This design was run with a modified .lib file in place of the original IHP SG13G2 PDK's. Gate delays, capacitances and power were changed (see the excerpt below), so these are not the results of the original IHP SG13G2. The PDK's .lef, .gds and wire RC files are unchanged.

<file path="config.mk">
export PLATFORM = ihp-sg13g2
export DESIGN_NAME = al422_frame_writer
export DESIGN_NICKNAME = d
export VERILOG_FILES = /design/src/rtl/al422_pkg.sv /design/src/rtl/al422_wr_strobe.sv /design/src/rtl/al422_frame_writer.sv
export SDC_FILE = /design/constraint.sdc
export NUM_CORES = 1
export LEC_CHECK = 0
export BUFFER_PORTS_ARGS = -buffer_cell sg13g2_buf_2
export CORE_MARGIN = 18
export CORE_UTILIZATION = 30
export CTS_BUF_LIST = sg13g2_buf_8
export DETAILED_ROUTE_END_ITERATION = 6
export LIB_FILES = /design/modified/sg13g2_stdcell_typ_1p20V_25C.lib
export PLACE_DENSITY = 0.56
export SYNTH_ARGS = -nofsm -noshare
export SYNTH_HDL_FRONTEND = slang
export SYNTH_SLANG_ARGS = --single-unit
</file>
<file path="constraint.sdc">
create_clock -name in_clk -period 0.98 [get_ports in_clk]
set_input_delay 0.147 -clock in_clk [delete_from_list [all_inputs] [get_ports in_clk]]
set_output_delay 0.147 -clock in_clk [all_outputs]
set_load 0.01 [all_outputs]
</file>
<file path="src/rtl/al422_pkg.sv">
// Shared AL422 frame-buffer types and default geometry, used by the write and readout stages.
package al422_pkg;

  typedef enum logic [1:0] {
    WRST,
    WAIT_SOF,
    WRITE
  } wr_state_t;

  localparam int AL422_FRAME_BYTES = 6144;
  localparam int AL422_WRST_CYCLES = 4;

endpackage

</file>
<file path="src/rtl/al422_wr_strobe.sv">
// AL422 write-port pin driver: one byte per two cycles (data+/WE, then WCK high), plus the /WRST rewind burst.
// Requests take effect on the next edge; rst_done is combinational so the FSM can leave WRST on the same edge.
module al422_wr_strobe #(
  parameter int WRST_CYCLES = 4
) (
  input  logic       in_clk,
  input  logic       in_nrst,
  input  logic       rst_req,
  input  logic       wr_req,
  input  logic [7:0] wr_data,
  output logic       rst_done,
  output logic       wck,
  output logic       we_n,
  output logic       wrst_n,
  output logic [7:0] data
);

  localparam int ECNT_W = $clog2(WRST_CYCLES + 1);
  localparam logic [ECNT_W-1:0] ECNT_LAST = ECNT_W'(WRST_CYCLES);

  logic              phase;
  logic [ECNT_W-1:0] ecnt;

  // The last counted rising edge leaves wck high, so finishing always drops wck with /WRST release.
  assign rst_done = rst_req && !wrst_n && (ecnt == ECNT_LAST);

  always_ff @(posedge in_clk or negedge in_nrst) begin
    if (!in_nrst) begin
      phase  <= 1'b0;
      wck    <= 1'b0;
      we_n   <= 1'b1;
      wrst_n <= 1'b1;
      data   <= '0;
      ecnt   <= '0;
    end else if (rst_req && !rst_done) begin
      we_n  <= 1'b1;
      phase <= 1'b0;
      // /WRST settles a full cycle before the first WCK rise.
      if (wrst_n) begin
        wrst_n <= 1'b0;
        wck    <= 1'b0;
      end else begin
        wck <= ~wck;
        if (!wck) begin
          ecnt <= ecnt + 1'b1;
        end
      end
    end else begin
      if (rst_done) begin
        wrst_n <= 1'b1;
        ecnt   <= '0;
      end
      if (phase) begin
        wck   <= 1'b1;
        phase <= 1'b0;
      end else begin
        wck <= 1'b0;
        if (wr_req) begin
          data  <= wr_data;
          we_n  <= 1'b0;
          phase <= 1'b1;
        end else begin
          we_n <= 1'b1;
        end
      end
    end
  end

endmodule

</file>
<file path="src/rtl/al422_frame_writer.sv">
// Frame writer into the AL422 FIFO: rewinds per frame, writes FRAME_BYTES bytes, flags done/abort.
// Two cycles per byte; in_ready is registered and drops during rewind, in-flight writes and held-byte replay.
module al422_frame_writer
  import al422_pkg::*;
#(
  parameter int FRAME_BYTES = AL422_FRAME_BYTES,
  parameter int CNT_W       = 13,
  parameter int WRST_CYCLES = AL422_WRST_CYCLES
) (
  input  logic       in_clk,
  input  logic       in_nrst,
  input  logic [7:0] in_data,
  input  logic       in_valid,
  input  logic       in_sof,
  output logic       in_ready,
  output logic       al422_wck_out,
  output logic       al422_we_out,
  output logic       al422_wrst_out,
  output logic [7:0] al422_data_out,
  output logic       frame_done,
  output logic       frame_abort
);

  localparam logic [CNT_W-1:0] LAST_IDX = CNT_W'(FRAME_BYTES - 1);

  wr_state_t        state, state_d;
  logic [CNT_W-1:0] count, count_d;
  logic             pending, pending_d;
  logic             last_q, last_d;
  logic [7:0]       hold, hold_d;
  logic             ready_d, done_d, abort_d;
  logic             accept;
  logic             wr_req, rst_req, rst_done;
  logic [7:0]       wr_data;

  assign accept = in_valid & in_ready;

  always_comb begin
    state_d   = state;
    count_d   = count;
    pending_d = pending;
    last_d    = last_q;
    hold_d    = hold;
    done_d    = 1'b0;
    abort_d   = 1'b0;
    wr_req    = 1'b0;
    rst_req   = 1'b0;
    wr_data   = in_data;
    unique case (state)
      WRST: begin
        rst_req = 1'b1;
        if (rst_done) begin
          count_d = '0;
          if (pending) begin
            // Replay the byte that cut the previous frame short as byte 0.
            wr_req    = 1'b1;
            wr_data   = hold;
            pending_d = 1'b0;
            count_d   = CNT_W'(1);
            state_d   = WRITE;
          end else begin
            state_d = WAIT_SOF;
          end
        end
      end
      WAIT_SOF: begin
        if (accept && in_sof) begin
          wr_req  = 1'b1;
          count_d = CNT_W'(1);
          state_d = WRITE;
        end
      end
      WRITE: begin
        if (last_q && al422_wck_out) begin
          done_d  = 1'b1;
          last_d  = 1'b0;
          count_d = '0;
          state_d = WRST;
        end else if (accept) begin
          if (in_sof) begin
            hold_d    = in_data;
            pending_d = 1'b1;
            abort_d   = 1'b1;
            count_d   = '0;
            state_d   = WRST;
          end else begin
            wr_req = 1'b1;
            // Terminal byte parks the counter instead of stepping past FRAME_BYTES-1.
            if (count == LAST_IDX) begin
              last_d = 1'b1;
            end else begin
              count_d = count + 1'b1;
            end
          end
        end
      end
      default: state_d = WRST;
    endcase
    ready_d = ((state_d == WAIT_SOF) || (state_d == WRITE)) && !wr_req && !pending_d && !last_d;
  end

  always_ff @(posedge in_clk or negedge in_nrst) begin
    if (!in_nrst) begin
      state       <= WRST;
      count       <= '0;
      pending     <= 1'b0;
      last_q      <= 1'b0;
      hold        <= '0;
      in_ready    <= 1'b0;
      frame_done  <= 1'b0;
      frame_abort <= 1'b0;
    end else begin
      state       <= state_d;
      count       <= count_d;
      pending     <= pending_d;
      last_q      <= last_d;
      hold        <= hold_d;
      in_ready    <= ready_d;
      frame_done  <= done_d;
      frame_abort <= abort_d;
    end
  end

  al422_wr_strobe #(
    .WRST_CYCLES(WRST_CYCLES)
  ) u_strobe (
    .in_clk  (in_clk),
    .in_nrst (in_nrst),
    .rst_req (rst_req),
    .wr_req  (wr_req),
    .wr_data (wr_data),
    .rst_done(rst_done),
    .wck     (al422_wck_out),
    .we_n    (al422_we_out),
    .wrst_n  (al422_wrst_out),
    .data    (al422_data_out)
  );

endmodule

</file>
<file path="ihp-sg13g2_excerpts/config.mk">
# From ihp-sg13g2/config.mk (excerpt)
# The design's config.mk overrides what is set with ?=.
export DONT_USE_CELLS += \
sg13g2_lgcp_1 \
sg13g2_sighold \
sg13g2_slgcp_1 \
sg13g2_dfrbp_2
export MIN_ROUTING_LAYER    ?= Metal2
export MAX_ROUTING_LAYER    ?= Metal5
</file>
<file path="ihp-sg13g2_excerpts/tech.lef">
# From ihp-sg13g2/lef/sg13g2_tech.lef (excerpt)
LAYER Metal2
  TYPE ROUTING ;
  DIRECTION VERTICAL ;
  PITCH 0.48 ;
  WIDTH 0.20 ;
END Metal2
LAYER Metal3
  TYPE ROUTING ;
  DIRECTION HORIZONTAL ;
  PITCH 0.42 ;
  WIDTH 0.20 ;
END Metal3
LAYER Metal4
  TYPE ROUTING ;
  DIRECTION VERTICAL ;
  PITCH 0.48 ;
  WIDTH 0.20 ;
END Metal4
LAYER Metal5
  TYPE ROUTING ;
  DIRECTION HORIZONTAL ;
  PITCH 0.42 ;
  WIDTH 0.20 ;
END Metal5
# From ihp-sg13g2/lef/sg13g2_stdcell.lef (excerpt)
SITE CoreSite
  CLASS CORE ;
  SIZE 0.48 BY 3.78 ;
END CoreSite
</file>
<file path="ihp-sg13g2_excerpts/setRC.tcl">
# From ihp-sg13g2/setRC.tcl (excerpt)
# kohm/um and pF/um, for estimates until the routed wires are extracted.
set_layer_rc -layer Metal2 -resistance 2.53519E-03 -capacitance 1.69121E-04
set_layer_rc -layer Metal3 -resistance 1.54329E-03 -capacitance 1.82832E-04
set_layer_rc -layer Metal4 -resistance 6.31424E-04 -capacitance 1.66454E-04
set_layer_rc -layer Metal5 -resistance 6.84051E-04 -capacitance 8.57431E-05
set_wire_rc -signal -resistance 2.07259E-03 -capacitance 1.73072E-04
set_wire_rc -clock -resistance 2.48603E-03 -capacitance 1.44812E-04
</file>
<file path="ihp-sg13g2_excerpts/modified/cells.lib">
/* Modified .lib (not the original IHP SG13G2 values) */
/* An excerpt, not the whole library; the values are the modified ones that the flow read. It holds,
   for a selection of cell families, the type with the most instances after synthesis of the first
   run. It also covers part of the worst setup path after layout of the first run. Delay tables are
   given for some arcs of that path, cut to the rows and columns near its slews and loads. Where
   several tables fit an arc's edges, the slowest sets its delay; tables that set no delay on this
   path are left out. The other tables are samples, cut to their first index points. Other cells,
   attributes and tables are omitted. */
/* /design/modified/sg13g2_stdcell_typ_1p20V_25C.lib (modified) */
library (sg13g2_stdcell_typ_1p20V_25C) {
  delay_model : table_lookup;
  capacitive_load_unit (1,pf);
  leakage_power_unit : "1pW";
  time_unit : "1ns";
  voltage_unit : "1V";
  input_threshold_pct_fall : 50;
  input_threshold_pct_rise : 50;
  nom_voltage : 1.2;
  output_threshold_pct_fall : 50;
  output_threshold_pct_rise : 50;
  slew_lower_threshold_pct_fall : 20;
  slew_lower_threshold_pct_rise : 20;
  slew_upper_threshold_pct_fall : 80;
  slew_upper_threshold_pct_rise : 80;
  power_lut_template (POWER_7x7ds1) {
    variable_1 : input_transition_time;
    variable_2 : total_output_net_capacitance;
  }
  lu_table_template (TIMING_DELAY_7x7ds1) {
    variable_1 : input_net_transition;
    variable_2 : total_output_net_capacitance;
  }
  power_lut_template (passive_POWER_7x1ds1) {
    variable_1 : input_transition_time;
  }
  cell (sg13g2_a21o_1) {
    area : 12.7008;
    pin (X) {
      direction : "output";
      function : "((A1*A2)+B1)";
      max_capacitance : 0.3;
      timing () {
        related_pin : "B1";
        timing_sense : positive_unate;
        timing_type : combinational;
        when : "(A1 * !A2)";
        cell_fall (TIMING_DELAY_7x7ds1) {
          index_1 ("0.0186, 0.0966");
          index_2 ("0.001, 0.0234, 0.039");
          values ( \
            "0.10276, 0.176418, 0.217399", \
            "0.139707, 0.21379, 0.255133" \
          );
        }
      }
    }
    pin (A1) {
      direction : "input";
      capacitance : 0.00214689;
      rise_capacitance : 0.00214088;
      fall_capacitance : 0.0021529;
    }
    pin (A2) {
      direction : "input";
      capacitance : 0.0022178;
      rise_capacitance : 0.0022526;
      fall_capacitance : 0.00218299;
    }
    pin (B1) {
      direction : "input";
      capacitance : 0.00207899;
      rise_capacitance : 0.00212981;
      fall_capacitance : 0.00202817;
    }
  }
  cell (sg13g2_a21oi_1) {
    area : 9.072;
    cell_leakage_power : 275.89;
    pin (Y) {
      direction : "output";
      function : "!((A1*A2)+B1)";
      max_capacitance : 0.3;
      internal_power () {
        related_pin : "B1";
        rise_power (POWER_7x7ds1) {
          index_1 ("0.0186, 0.0966, 0.174");
          index_2 ("0.001, 0.0234, 0.039");
          values ( \
            "0.00121263, 0.00145457, 0.00143226", \
            "0.00118049, 0.00132001, 0.00134598", \
            "0.00126376, 0.00127861, 0.00131079" \
          );
        }
      }
    }
    pin (A1) {
      direction : "input";
      capacitance : 0.002381;
      rise_capacitance : 0.00235888;
      fall_capacitance : 0.00240312;
    }
    pin (A2) {
      direction : "input";
      capacitance : 0.0024091;
      rise_capacitance : 0.0024457;
      fall_capacitance : 0.0023725;
    }
    pin (B1) {
      direction : "input";
      capacitance : 0.00227385;
      rise_capacitance : 0.00232955;
      fall_capacitance : 0.00221815;
    }
  }
  cell (sg13g2_a21oi_2) {
    area : 14.5152;
    pin (Y) {
      direction : "output";
      function : "!((A1*A2)+B1)";
      max_capacitance : 0.6;
      timing () {
        related_pin : "A1";
        timing_sense : negative_unate;
        timing_type : combinational;
        cell_fall (TIMING_DELAY_7x7ds1) {
          index_1 ("0.0186, 0.0966, 0.174");
          index_2 ("0.001, 0.0468");
          values ( \
            "0.0411477, 0.152337", \
            "0.0726452, 0.200252", \
            "0.0919584, 0.242237" \
          );
        }
      }
    }
    pin (A1) {
      direction : "input";
      capacitance : 0.0045923;
      rise_capacitance : 0.00454891;
      fall_capacitance : 0.00463569;
    }
    pin (A2) {
      direction : "input";
      capacitance : 0.00480342;
      rise_capacitance : 0.00487537;
      fall_capacitance : 0.00473147;
    }
    pin (B1) {
      direction : "input";
      capacitance : 0.00445569;
      rise_capacitance : 0.0045675;
      fall_capacitance : 0.00434386;
    }
  }
  cell (sg13g2_and2_1) {
    area : 9.072;
    cell_leakage_power : 324.76;
    pin (X) {
      direction : "output";
      function : "(A*B)";
      max_capacitance : 0.3;
      timing () {
        related_pin : "A";
        timing_sense : positive_unate;
        timing_type : combinational;
        cell_rise (TIMING_DELAY_7x7ds1) {
          index_1 ("0.0186, 0.0966, 0.174");
          index_2 ("0.001, 0.0234, 0.039");
          values ( \
            "0.0749162, 0.152643, 0.202027", \
            "0.111291, 0.190117, 0.239415", \
            "0.13516, 0.21492, 0.264474" \
          );
        }
      }
    }
    pin (A) {
      direction : "input";
      capacitance : 0.00185607;
      rise_capacitance : 0.00185739;
      fall_capacitance : 0.00185474;
    }
    pin (B) {
      direction : "input";
      capacitance : 0.00185137;
      rise_capacitance : 0.00189033;
      fall_capacitance : 0.0018124;
    }
  }
  cell (sg13g2_buf_1) {
    area : 7.2576;
    cell_leakage_power : 170.991;
    pin (X) {
      direction : "output";
      function : "A";
      max_capacitance : 0.3;
    }
    pin (A) {
      direction : "input";
      capacitance : 0.00237656;
      rise_capacitance : 0.00240737;
      fall_capacitance : 0.00234575;
    }
  }
  cell (sg13g2_buf_2) {
    area : 9.072;
    pin (X) {
      direction : "output";
      function : "A";
      max_capacitance : 0.6;
      timing () {
        related_pin : "A";
        timing_sense : positive_unate;
        timing_type : combinational;
        cell_fall (TIMING_DELAY_7x7ds1) {
          index_1 ("0.0186, 0.0966, 0.174");
          index_2 ("0.001, 0.0468");
          values ( \
            "0.0531115, 0.106634", \
            "0.084676, 0.13933", \
            "0.105428, 0.161739" \
          );
        }
      }
    }
    pin (A) {
      direction : "input";
      capacitance : 0.00275022;
      rise_capacitance : 0.00279615;
      fall_capacitance : 0.0027043;
    }
  }
  cell (sg13g2_dfrbpq_1) {
    area : 48.9888;
    cell_leakage_power : 1036.35;
    pin (Q) {
      direction : "output";
      function : "IQ";
      max_capacitance : 0.3;
      timing () {
        related_pin : "CLK";
        timing_sense : non_unate;
        timing_type : rising_edge;
        cell_rise (TIMING_DELAY_7x7ds1) {
          index_1 ("0.0186, 0.0966, 0.174");
          index_2 ("0.001, 0.0234, 0.039");
          values ( \
            "0.131302, 0.186107, 0.222492", \
            "0.162862, 0.21815, 0.254633", \
            "0.184424, 0.23961, 0.276084" \
          );
        }
      }
    }
    pin (CLK) {
      direction : "input";
      capacitance : 0.00274198;
      rise_capacitance : 0.00293966;
      fall_capacitance : 0.00251136;
      internal_power () {
        rise_power (passive_POWER_7x1ds1) {
          index_1 ("0.0186, 0.0966, 0.174");
          values ( \
            "0.0102735, 0.00991427, 0.00993882" \
          );
        }
      }
    }
    pin (D) {
      direction : "input";
      capacitance : 0.00140542;
      rise_capacitance : 0.00139543;
      fall_capacitance : 0.00141542;
    }
    pin (RESET_B) {
      direction : "input";
      capacitance : 0.00503579;
      rise_capacitance : 0.00504562;
      fall_capacitance : 0.0050276;
    }
    ff (IQ,IQN) {
      clear : "RESET_B'";
      clocked_on : "CLK";
      next_state : "D";
    }
  }
  cell (sg13g2_inv_1) {
    area : 5.4432;
    cell_leakage_power : 91.9847;
    pin (Y) {
      direction : "output";
      function : "!(A)";
      max_capacitance : 0.3;
      timing () {
        related_pin : "A";
        timing_sense : negative_unate;
        timing_type : combinational;
        cell_rise (TIMING_DELAY_7x7ds1) {
          index_1 ("0.0186, 0.0966");
          index_2 ("0.001, 0.0234, 0.039");
          values ( \
            "0.0137783, 0.0568809, 0.0858518", \
            "0.0266884, 0.0853439, 0.115469" \
          );
        }
      }
    }
    pin (A) {
      direction : "input";
      capacitance : 0.00312552;
      rise_capacitance : 0.00318193;
      fall_capacitance : 0.00306912;
    }
  }
  cell (sg13g2_mux2_1) {
    area : 18.144;
    cell_leakage_power : 667.579;
    pin (X) {
      direction : "output";
      function : "(!S*A0)+(S*A1)";
      max_capacitance : 0.3;
      timing () {
        related_pin : "A0";
        timing_sense : positive_unate;
        timing_type : combinational;
        cell_rise (TIMING_DELAY_7x7ds1) {
          index_1 ("0.0186, 0.0966");
          index_2 ("0.001, 0.0234, 0.039");
          values ( \
            "0.0769849, 0.1458, 0.189055", \
            "0.111591, 0.18073, 0.22408" \
          );
        }
      }
      internal_power () {
        related_pin : "S";
        rise_power (POWER_7x7ds1) {
          index_1 ("0.0186, 0.0966");
          index_2 ("0.001, 0.0234");
          values ( \
            "0.00580913, 0.00605272", \
            "0.00575068, 0.00598191" \
          );
        }
      }
    }
    pin (A0) {
      direction : "input";
      capacitance : 0.00286397;
      rise_capacitance : 0.0029077;
      fall_capacitance : 0.00282022;
    }
    pin (A1) {
      direction : "input";
      capacitance : 0.00297115;
      rise_capacitance : 0.00301471;
      fall_capacitance : 0.00292759;
    }
    pin (S) {
      direction : "input";
      capacitance : 0.00520182;
      rise_capacitance : 0.00524949;
      fall_capacitance : 0.00515415;
    }
  }
  cell (sg13g2_nand2_1) {
    area : 7.2576;
    cell_leakage_power : 155.179;
    pin (Y) {
      direction : "output";
      function : "!(A*B)";
      max_capacitance : 0.3;
    }
    pin (A) {
      direction : "input";
      capacitance : 0.0024819;
      rise_capacitance : 0.00251777;
      fall_capacitance : 0.00244603;
    }
    pin (B) {
      direction : "input";
      capacitance : 0.00256118;
      rise_capacitance : 0.00266259;
      fall_capacitance : 0.00245977;
    }
  }
  cell (sg13g2_nand4_1) {
    area : 10.8864;
    pin (Y) {
      direction : "output";
      function : "!(A*B*C*D)";
      max_capacitance : 0.3;
      timing () {
        related_pin : "A";
        timing_sense : negative_unate;
        timing_type : combinational;
        cell_fall (TIMING_DELAY_7x7ds1) {
          index_1 ("0.0186, 0.0966");
          index_2 ("0.001, 0.0234, 0.039");
          values ( \
            "0.0634278, 0.262193, 0.398174", \
            "0.092445, 0.299146, 0.435636" \
          );
        }
      }
    }
    pin (A) {
      direction : "input";
      capacitance : 0.00246909;
      rise_capacitance : 0.00249612;
      fall_capacitance : 0.00244204;
    }
    pin (B) {
      direction : "input";
      capacitance : 0.00258889;
      rise_capacitance : 0.002672;
      fall_capacitance : 0.00250577;
    }
    pin (C) {
      direction : "input";
      capacitance : 0.002605;
      rise_capacitance : 0.00269904;
      fall_capacitance : 0.00251096;
    }
    pin (D) {
      direction : "input";
      capacitance : 0.00257943;
      rise_capacitance : 0.00268429;
      fall_capacitance : 0.00247458;
    }
  }
  cell (sg13g2_nor2_1) {
    area : 7.2576;
    cell_leakage_power : 189.895;
    pin (Y) {
      direction : "output";
      function : "!(A+B)";
      max_capacitance : 0.3;
    }
    pin (A) {
      direction : "input";
      capacitance : 0.00273661;
      rise_capacitance : 0.00271096;
      fall_capacitance : 0.00276226;
    }
    pin (B) {
      direction : "input";
      capacitance : 0.00262715;
      rise_capacitance : 0.00269349;
      fall_capacitance : 0.00256081;
    }
  }
  cell (sg13g2_nor2b_2) {
    area : 12.7008;
    pin (Y) {
      direction : "output";
      function : "!(A+!B_N)";
      max_capacitance : 0.6;
      timing () {
        related_pin : "B_N";
        timing_sense : positive_unate;
        timing_type : combinational;
        cell_rise (TIMING_DELAY_7x7ds1) {
          index_1 ("0.0186, 0.0966, 0.174");
          index_2 ("0.001, 0.0468");
          values ( \
            "0.0494911, 0.134809", \
            "0.0734479, 0.15884", \
            "0.0893529, 0.175245" \
          );
        }
      }
    }
    pin (A) {
      direction : "input";
      capacitance : 0.00510449;
      rise_capacitance : 0.00524518;
      fall_capacitance : 0.0049638;
    }
    pin (B_N) {
      direction : "input";
      capacitance : 0.00241242;
      rise_capacitance : 0.00245252;
      fall_capacitance : 0.00237233;
    }
  }
  cell (sg13g2_o21ai_1) {
    area : 9.072;
    cell_leakage_power : 278.608;
    pin (Y) {
      direction : "output";
      function : "!((A1+A2)*B1)";
      max_capacitance : 0.3;
      timing () {
        related_pin : "A1";
        timing_sense : negative_unate;
        timing_type : combinational;
        cell_rise (TIMING_DELAY_7x7ds1) {
          index_1 ("0.0186, 0.0966");
          index_2 ("0.001, 0.0234, 0.039");
          values ( \
            "0.0621626, 0.207973, 0.307815", \
            "0.0886739, 0.23811, 0.338215" \
          );
        }
      }
    }
    pin (A1) {
      direction : "input";
      capacitance : 0.00367499;
      rise_capacitance : 0.00377596;
      fall_capacitance : 0.00357402;
    }
    pin (A2) {
      direction : "input";
      capacitance : 0.00364125;
      rise_capacitance : 0.00384502;
      fall_capacitance : 0.00343749;
    }
    pin (B1) {
      direction : "input";
      capacitance : 0.0034985;
      rise_capacitance : 0.00359659;
      fall_capacitance : 0.00340041;
    }
  }
  cell (sg13g2_or4_1) {
    area : 14.5152;
    cell_leakage_power : 207.262;
    pin (X) {
      direction : "output";
      function : "(A+B+C+D)";
      max_capacitance : 0.3;
      timing () {
        related_pin : "A";
        timing_sense : positive_unate;
        timing_type : combinational;
        cell_rise (TIMING_DELAY_7x7ds1) {
          index_1 ("0.0186, 0.0966");
          index_2 ("0.001, 0.0234, 0.039");
          values ( \
            "0.0601195, 0.1221, 0.161425", \
            "0.0984607, 0.160305, 0.199643" \
          );
        }
      }
    }
    pin (A) {
      direction : "input";
      capacitance : 0.00251021;
      rise_capacitance : 0.00252299;
      fall_capacitance : 0.00249744;
    }
    pin (B) {
      direction : "input";
      capacitance : 0.00242224;
      rise_capacitance : 0.00245628;
      fall_capacitance : 0.0023882;
    }
    pin (C) {
      direction : "input";
      capacitance : 0.00239046;
      rise_capacitance : 0.00243991;
      fall_capacitance : 0.00234102;
    }
    pin (D) {
      direction : "input";
      capacitance : 0.00231082;
      rise_capacitance : 0.00241197;
      fall_capacitance : 0.00220967;
    }
  }
  cell (sg13g2_xnor2_1) {
    area : 14.5152;
    cell_leakage_power : 245.406;
    pin (Y) {
      direction : "output";
      function : "!(A^B)";
      max_capacitance : 0.3;
      timing () {
        related_pin : "A";
        timing_sense : non_unate;
        timing_type : combinational;
        cell_rise (TIMING_DELAY_7x7ds1) {
          index_1 ("0.0186, 0.0966");
          index_2 ("0.001, 0.0234, 0.039");
          values ( \
            "0.0533082, 0.182687, 0.27082", \
            "0.080299, 0.214211, 0.302701" \
          );
        }
      }
    }
    pin (A) {
      direction : "input";
      capacitance : 0.00444121;
      rise_capacitance : 0.00446743;
      fall_capacitance : 0.00441499;
    }
    pin (B) {
      direction : "input";
      capacitance : 0.00401976;
      rise_capacitance : 0.00403659;
      fall_capacitance : 0.00400294;
    }
  }
}
</file>
(results with the modified .lib)
# The excerpt's cells in the synthesized netlist of the first run
[synth_cells_by_type]
columns = ["cell", "count", "area_um2"]
rows = [
  ["dfrbpq_1", 43, 2106.5],
  ["mux2_1", 25, 453.6],
  ["a21oi_1", 14, 127.0],
  ["inv_1", 14, 76.2],
  ["a21o_1", 13, 165.1],
  ["o21ai_1", 12, 108.9],
  ["nand2_1", 11, 79.8],
  ["nor2_1", 10, 72.6],
  ["and2_1", 7, 63.5],
  ["buf_1", 6, 43.5],
  ["nand4_1", 5, 54.4],
  ["a21oi_2", 4, 58.1],
  ["buf_2", 2, 18.1],
  ["or4_1", 1, 14.5],
  ["xnor2_1", 1, 14.5],
  ["nor2b_2", 1, 12.7],
  ["other types (17)", 40, 460.8],
  ["all cells", 209, 3930.0],
]

# Slew, load and delay along the final worst setup path of the first run
# Loads are pin plus wire capacitance. Wire resistance can move a delay away from a plain table lookup.
[layout_path_start]
kind = "reg2reg"
launch_clk_at_ns = 0.1486
[layout_path_arcs]
columns = ["cell", "arc", "edges", "input_wire_delay_ns", "input_slew_ns", "fanout", "load_cap_pF", "arc_delay_ns", "t_out_ns"]
rows = [
  ["dfrbpq_1", "CLK->Q", "rise->rise", 0.0000, 0.0251, 2, 0.0074, 0.1496, 0.2983],
  ["nor2b_2", "B_N->Y", "rise->rise", 0.0001, 0.0339, 3, 0.0128, 0.0762, 0.3745],
  ["nand4_1", "A->Y", "rise->fall", 0.0002, 0.0436, 1, 0.0042, 0.1019, 0.4766],
  ["buf_2", "A->X", "fall->fall", 0.0000, 0.0951, 2, 0.0120, 0.0971, 0.5737],
  ["a221oi_1", "B2->Y", "fall->rise", 0.0003, 0.0285, 2, 0.0077, 0.1942, 0.7681],
  ["buf_2", "A->X", "rise->rise", 0.0001, 0.1820, 8, 0.0441, 0.1632, 0.9314],
  ["a21oi_2", "A1->Y", "rise->fall", 0.0004, 0.0877, 1, 0.0054, 0.0810, 1.0128],
  ["a21o_1", "B1->X", "fall->fall", 0.0001, 0.0534, 1, 0.0061, 0.1360, 1.1489],
]
[layout_path_end]
arrival_time_ns = 1.1490
required_time_ns = 1.0266
path_slack_ns = -0.1224

(results with the modified .lib)
==> flow_metrics.env, run 1 <==
export IMPL_dr_first_iter_drc_count=69
export IMPL_antenna_found_initial=0
export IMPL_stdcell_count=311
export IMPL_endpoint_kind="flip-flop"
export IMPL_drt_pass1_iterations=4
export IMPL_reg2reg_from="u_strobe.ecnt[2]"
export IMPL_tapCellCount=0
export IMPL_hold_depth=2
export IMPL_clockBufferDepth=2
export IMPL_syn_inst=209
export IMPL_cp_data_arrival_time_ns=1.15
export IMPL_timing_final_crit_period_ns=1.10
export IMPL_ys_seq_area_share_pct=53.6
export IMPL_fin_area_um2=4990
export IMPL_grt_pass1_wl_um=11900
export IMPL_p_leak_nw=760
export IMPL_finalHoldViolations=0
export IMPL_vdd_ir_drop_worst_mv=6.67
export IMPL_path_common_cell="buf_2"
export IMPL_fin_ws_ns=-0.122
export IMPL_drv_fanout=0
export IMPL_worstSkewPairLatency_ns=0.15
export IMPL_synth_distinct_cells=33
export IMPL_critical_path_top_delay_family="compound AO/OA/AOI/OAI gates"
export IMPL_power_density_nw_per_um2=1020
export IMPL_max_freq_ghz=0.907
export IMPL_cap_violations=0
export IMPL_cts_htree_levels=3
export IMPL_min_delay_start="in_data[1]"
export IMPL_cts_root_buf="buf_8"
export IMPL_crit_type="reg2reg"
export IMPL_status="finished, violations left"
export IMPL_slew_viol_final=0
export IMPL_syn_area_um2=3930
export IMPL_syn2layout_area_growth_pct=26.9
export IMPL_cp_depth=7
export IMPL_required_ns=1.03
export IMPL_cts_tree="built"
export IMPL_cts_buffers=9
export IMPL_dieWidth_um=150
export IMPL_clock_sinks=43
export IMPL_design_final_nets=319
export IMPL_rows=30
export IMPL_preCtsSetupSlack_ns=-0.182
export IMPL_ys_seq_elements=43
export IMPL_die_y_um=150
export IMPL_diodes=0
export IMPL_first_global_vias=1989
export IMPL_worst_path_buf_inv=2
export IMPL_cp_cell_sequence="nor2b_2 > nand4_1 > buf_2 > a221oi_1 > buf_2 > a21oi_2 > a21o_1"
export IMPL_gp_congestion=0.500
export IMPL_portBuffers=25
export IMPL_core_area_um2=12900
export IMPL_holdWs_ns=0.172
export IMPL_path_clk_slew_ns=0.03
export IMPL_r2r_cells=7
export IMPL_postRouteAntennaNets=0
export IMPL_setup_viol=22
export IMPL_cp_start_kind="flip-flop"
export IMPL_drcViolationCount=0
export IMPL_cpPeakStageDelay_ns=0.19
export IMPL_crit_slowest_cell="a221oi_1"
export IMPL_start_util_pct=30.5
export IMPL_cp_startpoint="u_strobe.ecnt[2]"
export IMPL_grt_max_degree=9
export IMPL_synth_avg_cell_area_um2=18.8
export IMPL_placedInstanceArea_um2=4600
export IMPL_path_max_fanout=8
export IMPL_timing_final_crit_share_pct=112
export IMPL_drive_above_1_share_pct=24.4
export IMPL_wire_per_inst_um=23.4
export IMPL_grt_overflow=0
export IMPL_vias=1814
export IMPL_dpl_cell_count=289
export IMPL_finClkSkew_ns=0.00317
export IMPL_violations="negative setup slack"
export IMPL_grtUsageTotal_pct=4.74
export IMPL_rsz0062_at_grt="yes"
export IMPL_slew_limit_headroom_pct=91.8
export IMPL_synthesis_nets=221
export IMPL_min_path_type="in2reg"
export IMPL_hpwl_um=5190
export IMPL_vias_per_cell=5.83
export IMPL_synth_warnings=1
export IMPL_tightest_slew_ns=0.205
export IMPL_fin_util_pct=38.6
export IMPL_dieArea_um2=22600
export IMPL_finalWirelength_um=7270
export IMPL_pin_count=26
placed cells by master (no fill, tap or decap), drive strengths merged:
cell type / instances
buf: 106
dfrbpq: 43
mux2: 26
inv: 20
a21oi: 18
a21o: 13
o21ai: 12
nand2: 11
nor2: 11
nor3: 9
and2: 7
nor2b: 6
nand4: 5
nand2b: 5
a221oi: 4
nand3: 3
nor4: 3
and4: 2
and3: 2
nand3b: 1
a22oi: 1
or2: 1
or4: 1
xnor2: 1
kinds of logic after synthesis:
kind of cell / synth area share [%]
buf+inv: 4.25
compound gates: 13.4
mux: 12.0
simple gates: 16.3
xor+xnor: 0.369
flops: 53.6
state kept, by name, summed over array words and instances (netlist names), 2 cells and up:
name           cells
u_strobe.data      8
hold               8
state              2
u_strobe.ecnt      3
count             13
path summary, 6_finish.rpt:
| path | endpoint | slack [ns] |
|---|---|---|
| max | count[11] | -0.12 |
| min | hold[1] | 0.17 |
| max reg2reg | count[11] | -0.12 |
| min reg2reg | u_strobe.phase | 0.24 |
| max in group asynchronous | count[12] | 0.54 |
| min in group asynchronous | u_strobe.data[3] | 0.32 |
stage by stage:
step | setup TNS, ns | total power [W]
after detailed placement | -2.89 | 0.00402
after global routing | -3.72 | 0.00538
after CTS | -1.73 | 0.00508
after global placement | -2.37 | 0.00401
after floorplan | -0.600 | 0.00356
final | -1.97 | 0.00508
metal layers:
layer | wire length (µm) | vias up | part of all wire, % | global-route usage (%)
Metal4 | 114 | 0 | 1.6 | 0.0617
Metal3 | 3290 | 21 | 45 | 7.68
Metal5 | 0 | - | 0 | 0
Metal1 | - | 976 | - | -
Metal2 | 3870 | 817 | 53 | 11.6
cell usage after synthesis (all sizes together):
cell | instances | area share (%)
nor2 | 11 | 2.1
nand4 | 5 | 1.4
inv | 14 | 1.9
nor2b | 6 | 1.5
buf | 10 | 2.3
nor3 | 9 | 2.3
nand2b | 5 | 1.3
and3 | 2 | 0.65
nand3b | 1 | 0.32
a22oi | 1 | 0.28
and4 | 2 | 0.74
xnor2 | 1 | 0.37
nand2 | 11 | 2.0
and2 | 7 | 1.6
or2 | 1 | 0.23
nor4 | 3 | 1.1
a221oi | 4 | 1.5
o21ai | 12 | 2.8
or4 | 1 | 0.37
a21o | 13 | 4.2
dfrbpq | 43 | 54
mux2 | 26 | 12
nand3 | 3 | 0.69
a21oi | 18 | 4.7
layout make-up:
class                           instances  area (µm²)
Clock buffer                            9         212
Clock inverter                          6        32.7
Fill cell                             812        7910
Inverter                               14        76.2
Multi-Input combinational cell        142        1700
Sequential cell                        43        2120
Timing Repair Buffer                   97         846
where the power goes:
part           internal [W]  switching [W]  total (W)
registers           0.00281       0.000148    0.00296
clock network      0.000494       0.000500   0.000994
logic              0.000502       0.000621    0.00112
total               0.00381        0.00127    0.00508
timing repair:
item / CTS / global route
endpoints found under the hold margin: 0 / 0
setup endpoints to repair: 28 / 33
hold buffers: 0 / 0
setup buffers: 7 / 2
resized for setup: 12 / 10
pin swaps: 6 / 10
No activity file was read; power rests on OpenSTA's default activity.
==> run 2: changes to the inputs <==
Settings changed: CORE_UTILIZATION 30 to 44, PLACE_DENSITY 0.56 to 0.74.
(results with the modified .lib)
==> run 2 against run 1 <==
The flow still finishes with violations (negative setup slack). First-iteration DRC count is 10% lower. Via count grew 1.2%. Routed wire length is 1.1% lower. Die area decreased by 25%. Hold slack better by 0.0056 ns. Setup slack gained 0.0079 ns. Global-route usage up 1.2 points. Final area rose by 1.4%. Combinational power is essentially flat. Utilization up 21 points. Clock skew down 0.00097 ns.
==> flow_metrics.env, run 2 (same netlist as run 1, synthesis figures left out) <==
export IMPL_drive_above_1_share_pct=25.2
export IMPL_finalWirelength_um=7190
export IMPL_grt_pass1_wl_um=11700
export IMPL_cts_tree="built"
export IMPL_largest_reg_flops=13
export IMPL_cts_hold_buf=0
export IMPL_vias=1836
export IMPL_hpwl_um=5210
export IMPL_setup_viol=23
export IMPL_grt_overflow=0
export IMPL_dr_first_iter_drc_count=62
export IMPL_cp_start_kind="flip-flop"
export IMPL_gp_congestion=0.465
export IMPL_reg_top3="count (13), hold (8), u_strobe.data (8)"
export IMPL_power_density_nw_per_um2=1000
export IMPL_crit_type="reg2reg"
export IMPL_cts_buffers=9
export IMPL_final_common_cell="buf_1"
export IMPL_start_util_pct=46.0
export IMPL_die_y_um=131
export IMPL_fin_ws_ns=-0.115
export IMPL_power_w=0.00508
export IMPL_antenna_found_initial=0
export IMPL_timing_final_crit_share_pct=112
export IMPL_finalHoldViolations=0
export IMPL_timing_final_crit_period_ns=1.09
export IMPL_min_path_type="in2reg"
export IMPL_core_area_um2=8530
export IMPL_violations="negative setup slack"
export IMPL_rsz0062_at_grt="yes"
export IMPL_path_clk_slew_ns=0.03
export IMPL_placedInstanceArea_um2=4580
export IMPL_postRouteAntennaNets=0
export IMPL_required_ns=1.03
export IMPL_slew_viol_final=0
export IMPL_max_freq_ghz=0.914
export IMPL_tightest_slew_ns=0.182
export IMPL_drcViolationCount=0
export IMPL_grtUsageTotal_pct=5.99
export IMPL_regToRegSetupSlack_ns=-0.11
export IMPL_wire_per_inst_um=22.4
export IMPL_pin_count=26
export IMPL_regMostFlops="count"
export IMPL_first_global_vias=1955
export IMPL_dieWidth_um=131
export IMPL_slew_limit_headroom_pct=92.7
export IMPL_stdcell_count=321
export IMPL_portBuffers=25
export IMPL_vdd_ir_drop_worst_mv=8.96
export IMPL_drt_pass1_iterations=4
export IMPL_clockBufferDepth=2
export IMPL_final_cell_mix="62 x buf_1, 41 x buf_2, 39 x dfrbpq_1, 25 x mux2_1, 20 x inv_1"
export IMPL_dpl_cell_count=286
export IMPL_cp_data_arrival_time_ns=1.14
export IMPL_finClkSkew_ns=0.00220
export IMPL_rows=24
export IMPL_drv_fanout=0
export IMPL_tapCellCount=0
export IMPL_path_max_fanout=7
export IMPL_p_leak_nw=387
export IMPL_endpoint_kind="flip-flop"
export IMPL_cap_violations=0
export IMPL_vias_per_cell=5.72
export IMPL_grt_max_degree=9
export IMPL_cts_htree_levels=3
export IMPL_worstSkewPairLatency_ns=0.15
export IMPL_clock_sinks=43
export IMPL_dieArea_um2=17000
export IMPL_design_final_nets=329
export IMPL_fin_util_pct=59.2
export IMPL_syn2layout_area_growth_pct=28.7
export IMPL_cts_root_buf="buf_8"
export IMPL_status="finished, violations left"
export IMPL_fin_area_um2=5060
export IMPL_diodes=0
[run 2: final cells by class]
cell class	instances	area, µm²
clock inverters	6	32.7
flip-flops and latches	43	2110
repair buffers	107	898
clock buffers	9	212
inverters	14	76.2
multi-input cells	142	1720
fillers	439	3480
[run 2: worst paths after layout]
path | from | to | depth (start not counted)
worst max-delay path | state[0] | u_strobe.data[0] | 8
worst min-delay path | in_data[7] | hold[7] | 2
worst max register to register | state[0] | u_strobe.data[0] | 8
worst min register to register | u_strobe.data[2] | u_strobe.data[2] | 1
max in group asynchronous | in_nrst | hold[4] | 3
min in group asynchronous | in_nrst | u_strobe.we_n | 1
[run 2: power by group]
part	internal (W)	switching (W)
sequential	0.00282	0.000154
combinational	0.000497	0.000650
clock	0.000493	0.000472
total	0.00381	0.00128
[run 2: routing by layer]
layer   vias to the layer above  track usage (%)  wire (µm)  part of all wire (%)
Metal1                      991                -          -                     -
Metal2                      814             15.5       4040                    56
Metal5                        -                0          0                     0
Metal4                        0                0        155                   2.2
Metal3                       31             9.27       3000                    42
[run 2: critical path, stage by stage (launching register included)]
cell and delay [ns]:
dfrbpq_2 0.15, buf_2 0.06, nand2b_2 0.17, buf_1 0.09
nor3_2 0.05, a221oi_1 0.10, nor2_1 0.10, buf_2 0.10
mux2_1 0.15
[run 2: what timing repair did]
item | CTS | global route
pin swaps | 10 | 10
setup buffers | 10 | 14
cloned | 0 | 0
resized for setup | 13 | 8
setup endpoints to repair | 28 | 33
[run 2: through the flow]
| step | setup slack, ns | TNS, ns | hold WS (ns) |
|---|---|---|---|
| 2_1_floorplan | -0.0731 | -0.600 | 0.228 |
| 3_3_place_gp | -0.103 | -1.85 | 0.260 |
| 3_5_place_dp | -0.138 | -2.22 | 0.272 |
| 4_1_cts | -0.0909 | -1.47 | 0.170 |
| 5_1_grt | -0.174 | -3.73 | 0.168 |
| 6_report | -0.115 | -2.01 | 0.178 |
